<file path="config.mk">
export PLATFORM = ihp-sg13g2
export DESIGN_NAME = tdm_demux8_flat
export DESIGN_NICKNAME = d
export VERILOG_FILES = /design/src/rtl/tdm_demux8_if.sv /design/src/rtl/tdm_demux8.sv /design/src/flat_wrapper.sv
export SDC_FILE = /design/constraint.sdc
export NUM_CORES = 1
export LEC_CHECK = 0
export BUFFER_PORTS_ARGS = -buffer_cell sg13g2_buf_2
export CAP_MARGIN = 20
export CORE_UTILIZATION = 35
export DETAILED_ROUTE_END_ITERATION = 6
export PLACE_DENSITY_LB_ADDON = 0.25
export SYNTH_ARGS = -nofsm -noshare
export SYNTH_HDL_FRONTEND = slang
export SYNTH_SLANG_ARGS = --single-unit
</file>
<file path="constraint.sdc">
create_clock -name clk -period 1.2 [get_ports clk]
set_clock_uncertainty 0.15 [all_clocks]
set_input_delay 0.06 -clock clk [delete_from_list [all_inputs] [get_ports clk]]
set_output_delay 0.06 -clock clk [all_outputs]
set_load 0.05 [all_outputs]
</file>
<file path="src/rtl/tdm_demux8_if.sv">
// tdm_demux8_if: serial-link input and parallel-frame output bundle of the TDM demultiplexer
interface tdm_demux8_if #(
    parameter int CH     = 8,
    parameter int SLOT_W = 4
);
    logic              din;
    logic              fs;
    logic [CH-1:0]     dout;
    logic              dout_valid;
    logic [SLOT_W-1:0] slot;
    logic              locked;
    logic              sync_err;
    logic              par_err;

    modport master (
        output din, fs,
        input  dout, dout_valid, slot, locked, sync_err, par_err
    );

    modport slave (
        input  din, fs,
        output dout, dout_valid, slot, locked, sync_err, par_err
    );
endinterface

</file>
<file path="src/rtl/tdm_demux8.sv">
// tdm_demux8: TDM demultiplexer, serial slot i -> dout[i]; optional parity slot via DEMUX_PARITY_EN
module tdm_demux8 #(
    parameter int CH     = 8,
    parameter int SLOT_W = 4
) (
    input logic         clk,
    input logic         rst,
    tdm_demux8_if.slave bus
);
`ifdef DEMUX_PARITY_EN
    localparam int N = CH + 1;
`else
    localparam int N = CH;
`endif

    typedef enum logic {HUNT, RUN} state_t;

    state_t            state, state_n;
    logic [SLOT_W-1:0] slot, slot_n;
    logic [CH-1:0]     sh, sh_n, cap, dout, dout_n;
    logic              valid, valid_n, serr, serr_n, locked;
`ifdef DEMUX_PARITY_EN
    logic              perr, perr_n;
`endif

    // Partial frame with the current bit dropped into the slot being captured
    always_comb begin
        cap = sh;
        for (int i = 0; i < CH; i++)
            if (slot == SLOT_W'(i)) cap[i] = bus.din;
    end

    // Framing FSM: lock on fs, collect slots, publish on frame end, flag violations
    always_comb begin
        state_n = state;
        slot_n  = slot;
        sh_n    = sh;
        dout_n  = dout;
        valid_n = 1'b0;
        serr_n  = 1'b0;
`ifdef DEMUX_PARITY_EN
        perr_n  = 1'b0;
`endif
        if (state == HUNT) begin
            if (bus.fs) begin
                state_n = RUN;
                slot_n  = SLOT_W'(1);
                sh_n    = CH'(bus.din);
            end
        end else if (bus.fs) begin
            serr_n = slot != '0;
            slot_n = SLOT_W'(1);
            sh_n   = CH'(bus.din);
        end else if (slot == '0) begin
            serr_n  = 1'b1;
            state_n = HUNT;
        end else if (slot == SLOT_W'(N - 1)) begin
            slot_n = '0;
`ifdef DEMUX_PARITY_EN
            perr_n  = ^sh ^ bus.din;
            valid_n = !perr_n;
            dout_n  = perr_n ? dout : sh;
`else
            valid_n = 1'b1;
            dout_n  = cap;
`endif
        end else begin
            sh_n   = cap;
            slot_n = slot + SLOT_W'(1);
        end
    end

    // State and output registers; reset discards any partial frame
    always_ff @(posedge clk) begin
        if (rst) begin
            state  <= HUNT;
            slot   <= '0;
            sh     <= '0;
            dout   <= '0;
            valid  <= 1'b0;
            serr   <= 1'b0;
            locked <= 1'b0;
`ifdef DEMUX_PARITY_EN
            perr   <= 1'b0;
`endif
        end else begin
            state  <= state_n;
            slot   <= slot_n;
            sh     <= sh_n;
            dout   <= dout_n;
            valid  <= valid_n;
            serr   <= serr_n;
            locked <= state_n == RUN;
`ifdef DEMUX_PARITY_EN
            perr   <= perr_n;
`endif
        end
    end

    assign bus.dout       = dout;
    assign bus.dout_valid = valid;
    assign bus.slot       = slot;
    assign bus.locked     = locked;
    assign bus.sync_err   = serr;
`ifdef DEMUX_PARITY_EN
    assign bus.par_err    = perr;
`else
    assign bus.par_err    = 1'b0;
`endif
endmodule

</file>
<file path="src/flat_wrapper.sv">
// flat-port wrapper written by rule: the top's interface ports become plain ports
module tdm_demux8_flat 
#(
    parameter int CH     = 8,
    parameter int SLOT_W = 4
)
  (clk, rst, bus_din, bus_fs, bus_dout, bus_dout_valid, bus_slot, bus_locked, bus_sync_err, bus_par_err);
  tdm_demux8_if #(.CH(CH), .SLOT_W(SLOT_W)) bus_i ();
  input logic clk;
  input logic rst;
  input wire logic [$bits(bus_i.din)-1:0] bus_din;
  input wire logic [$bits(bus_i.fs)-1:0] bus_fs;
  output wire logic [$bits(bus_i.dout)-1:0] bus_dout;
  output wire logic [$bits(bus_i.dout_valid)-1:0] bus_dout_valid;
  output wire logic [$bits(bus_i.slot)-1:0] bus_slot;
  output wire logic [$bits(bus_i.locked)-1:0] bus_locked;
  output wire logic [$bits(bus_i.sync_err)-1:0] bus_sync_err;
  output wire logic [$bits(bus_i.par_err)-1:0] bus_par_err;
  assign bus_i.din = bus_din;
  assign bus_i.fs = bus_fs;
  assign bus_dout = bus_i.dout;
  assign bus_dout_valid = bus_i.dout_valid;
  assign bus_slot = bus_i.slot;
  assign bus_locked = bus_i.locked;
  assign bus_sync_err = bus_i.sync_err;
  assign bus_par_err = bus_i.par_err;
  tdm_demux8 #(.CH(CH), .SLOT_W(SLOT_W)) u_core (.clk(clk), .rst(rst), .bus(bus_i));
endmodule
</file>
==> qor.yml <==
status: "complete, no violations"
path_max_fanout: 5
cts_sinks: 22
arrival_ps: 1040
start_kind: "register"
ys_seq_elements: 22
wl_um: 3540
cts-root-buf: "buf_4"
drc: 0
place.gp.congestion: 0.472
min_period_over_period_pct: 93.4
cpMaxStageDelayCell: "dfrbpq_2"
hold_class: "register to register"
grt_remaining_overflow: 0
r2r_slack_ps: 80
place_inst: 166
grtUsageTotal_pct: 4.37
worst_pin_slew_ps: 221
clkPwrFrac_pct: 23.2
critPathRequiredTime_ps: 1120
drv_fanout: 0
n_antenna_cell: 0
powerDensity_nw_per_um2: 557
port_buffers: 18
drive_above_1_share_pct: 25.1
dr_total_vias: 954
detail_route.wl_per_cell_um: 19.8
p_seq_share_pct: 70.2
p_comb_share_pct: 6.6
first_iter_violations: 67
worstHoldStart: "u_core.bus.dout[7]$_SDFFE_PP0P_"
maxCapViolations: 0
ys_seq_area_share_pct: 51.3
grt_pass1_vias: 976
cp-end-kind: "register"
row_count: 20
r2r_end: "u_core.bus.dout[2]$_SDFFE_PP0P_"
fin_cells: 179
pin_count: 20
tritoncts: "done"
fillers: 378
post-route-util_pct: 44.6
antenna_found_initial: 0
drtAntennaViolNets: 0
p_sw_w: 0.000233
fp.dieArea_sq_um: 12600
hold_end: "u_core.bus.dout[7]$_SDFFE_PP0P_"
finalHoldViolCount: 0
yosysUniqueCellTypes: 25
drv_slew: 0
ys.flop_type: "dfrbpq_1"
clock_path_buffers: 2
tap_cells: 0
power_w: 0.00144
grt_max_degree: 9
h-tree-depth: 2
r2r_cells: 5
critPathBufInv: 1
nets: 182
cp_cell_sequence: "buf_1, or2_1, o21ai_1, and3_1, nor3_2"
leakagePower_nw: 207
critPathTopFamily: "simple AND/OR/NAND/NOR gates"
grt_first_pass_wirelength_um: 5930
internal_power_w: 0.00121
clkSlewWorstSetupHoldPaths_ps: 50
yosysWarnings: 1
swShare_pct: 16.2
initial_utilization_pct: 36.2
synthToLayoutAreaGrowth_pct: 23.4
vias_per_cell: 5.33
core-area_sq_um: 5810
clk_latency_ps: 190
slowest_delay_ps: 200
cts_buffers: 5
timing.rr.start: "u_core.bus.slot[2]$_SDFFE_PP0P_"
dpl.hpwl_um: 2760
setup_viol: 0
hold-path-cell-count: 2
slew_headroom_pct: 91.2
fmax_ghz: 0.893
critPathKind: "register to register"
fin_hold_ws_ps: 158
die_w_um: 112
period_needed_ps: 1120
synth_cells: 123
syn_area_sq_um: 2100
worst_ir_drop_vdd_mv: 4.31
die_h_um: 112
postSynthAreaPerCell_sq_um: 17.1
rsz0062_at_grt: "false"
first_pass_iters: 4
[power groups by stage]
| stage | Combinational (W) | Sequential (W) | Clock, W |
|---|---|---|---|
| after global routing | 0.000106 | 0.00101 | 0.000388 |
| final | 0.0000952 | 0.00101 | 0.000334 |
| after floorplan | 0.0000548 | 0.00104 | 0 |
| after global placement | 0.0000868 | 0.00103 | 0 |
| after detailed placement | 0.0000869 | 0.00103 | 0 |
| after CTS | 0.0000934 | 0.00101 | 0.000349 |
[layout make-up]
cell class	count	area, sq um	share of cell area (%)
repair buffers	34	316	12.2
clock buffers	6	79.8	3.08
multi-input cells	90	920	35.5
inverters	2	10.9	0.420
tie cells	23	167	6.44
flip-flops and latches	22	1090	41.9
clock inverters	2	10.9	0.420
[worst max path at each step]
stage | slack, ps | endpoint | from | cells after the start
after CTS | 30 | u_core.bus.dout[3]$_SDFFE_PP0P_ | u_core.bus.slot[1]$_SDFFE_PP0P_ | 5
final | 80 | u_core.bus.dout[2]$_SDFFE_PP0P_ | u_core.bus.slot[2]$_SDFFE_PP0P_ | 5
after detailed placement | 40 | u_core.bus.dout[3]$_SDFFE_PP0P_ | u_core.bus.slot[3]$_SDFFE_PP0P_ | 5
after global placement | 90 | u_core.bus.dout[6]$_SDFFE_PP0P_ | u_core.bus.slot[3]$_SDFFE_PP0P_ | 5
after floorplan | -50 | u_core.bus.dout[7]$_SDFFE_PP0P_ | u_core.bus.slot[1]$_SDFFE_PP0P_ | 6
after global routing | 3 | u_core.bus.dout[6]$_SDFFE_PP0P_ | u_core.bus.slot[0]$_SDFFE_PP0P_ | 5
[cells in the final DEF, fill, tap and decap left out, types with 7 or more instances in the layout]
cell type   n
and3_1     13
buf_1       9
buf_2      23
dfrbpq_1   17
nand3_1     8
nor2_1     16
nor3_1      7
nor3_2      7
o21ai_1     7
tiehi      22
[synth_stat cells, types with 3 or more instances]
| cell | n | area, sq um |
|---|---|---|
| dfrbpq_1 | 22 | 1080 |
| nor2b_1 | 5 | 45.4 |
| nor2_1 | 17 | 123 |
| o21ai_1 | 7 | 63.5 |
| buf_1 | 4 | 29.0 |
| nand2b_1 | 6 | 54.4 |
| nand2_1 | 5 | 36.3 |
| or2_1 | 3 | 27.2 |
| nand3_1 | 8 | 72.6 |
| and3_1 | 13 | 165 |
| nor3_2 | 7 | 114 |
| a21oi_1 | 3 | 27.2 |
| nor3_1 | 7 | 63.5 |
[state kept, by name (all words and copies together) (netlist names)]
name                   cells
u_core.bus.dout            8
u_core.bus.dout_valid      1
u_core.bus.slot            4
u_core.bus.sync_err        1
u_core.sh                  7
u_core.state               1
[cells by family after synthesis]
kind of cell           count (synthesis)  synth area share, %
AND/OR/NAND/NOR                       74                 34.9
flip-flops                            22                 51.3
AO/OA/AOI/OAI                         13                 6.40
buffers and inverters                  9                 4.58
XOR/XNOR                               3                 2.07
other                                  2                0.691
[what timing repair did]
action,CTS,global route
hold endpoints to repair,11,0
setup endpoints to repair,0,11
hold buffers,3,0
gates resized for setup,0,6
setup buffers,0,2
[routing by layer]
layer	share of wire (%)	track usage (%)	wire, um
Metal3	48	7.28	1690
Metal5	0	0	0
Metal2	51	10.6	1810
Metal4	1.1	0	39
[worst register-to-register path, stage delays in order (launching register included)]
cell and delay [ps]:
dfrbpq_2 200, buf_1 120, or2_1 150, o21ai_1 170
and3_1 170, nor3_2 40
[metrics by stage]
stage	cell area [sq um]	worst slack (ps)	setup TNS, ps
after floorplan	2260	-47.3	-158
after global placement	2420	94.1	0
after detailed placement	2420	38.4	0
after CTS	2560	30.5	0
after global routing	2590	3.32	0
final	2590	79.6	0
(Power assumes the default switching activity.)
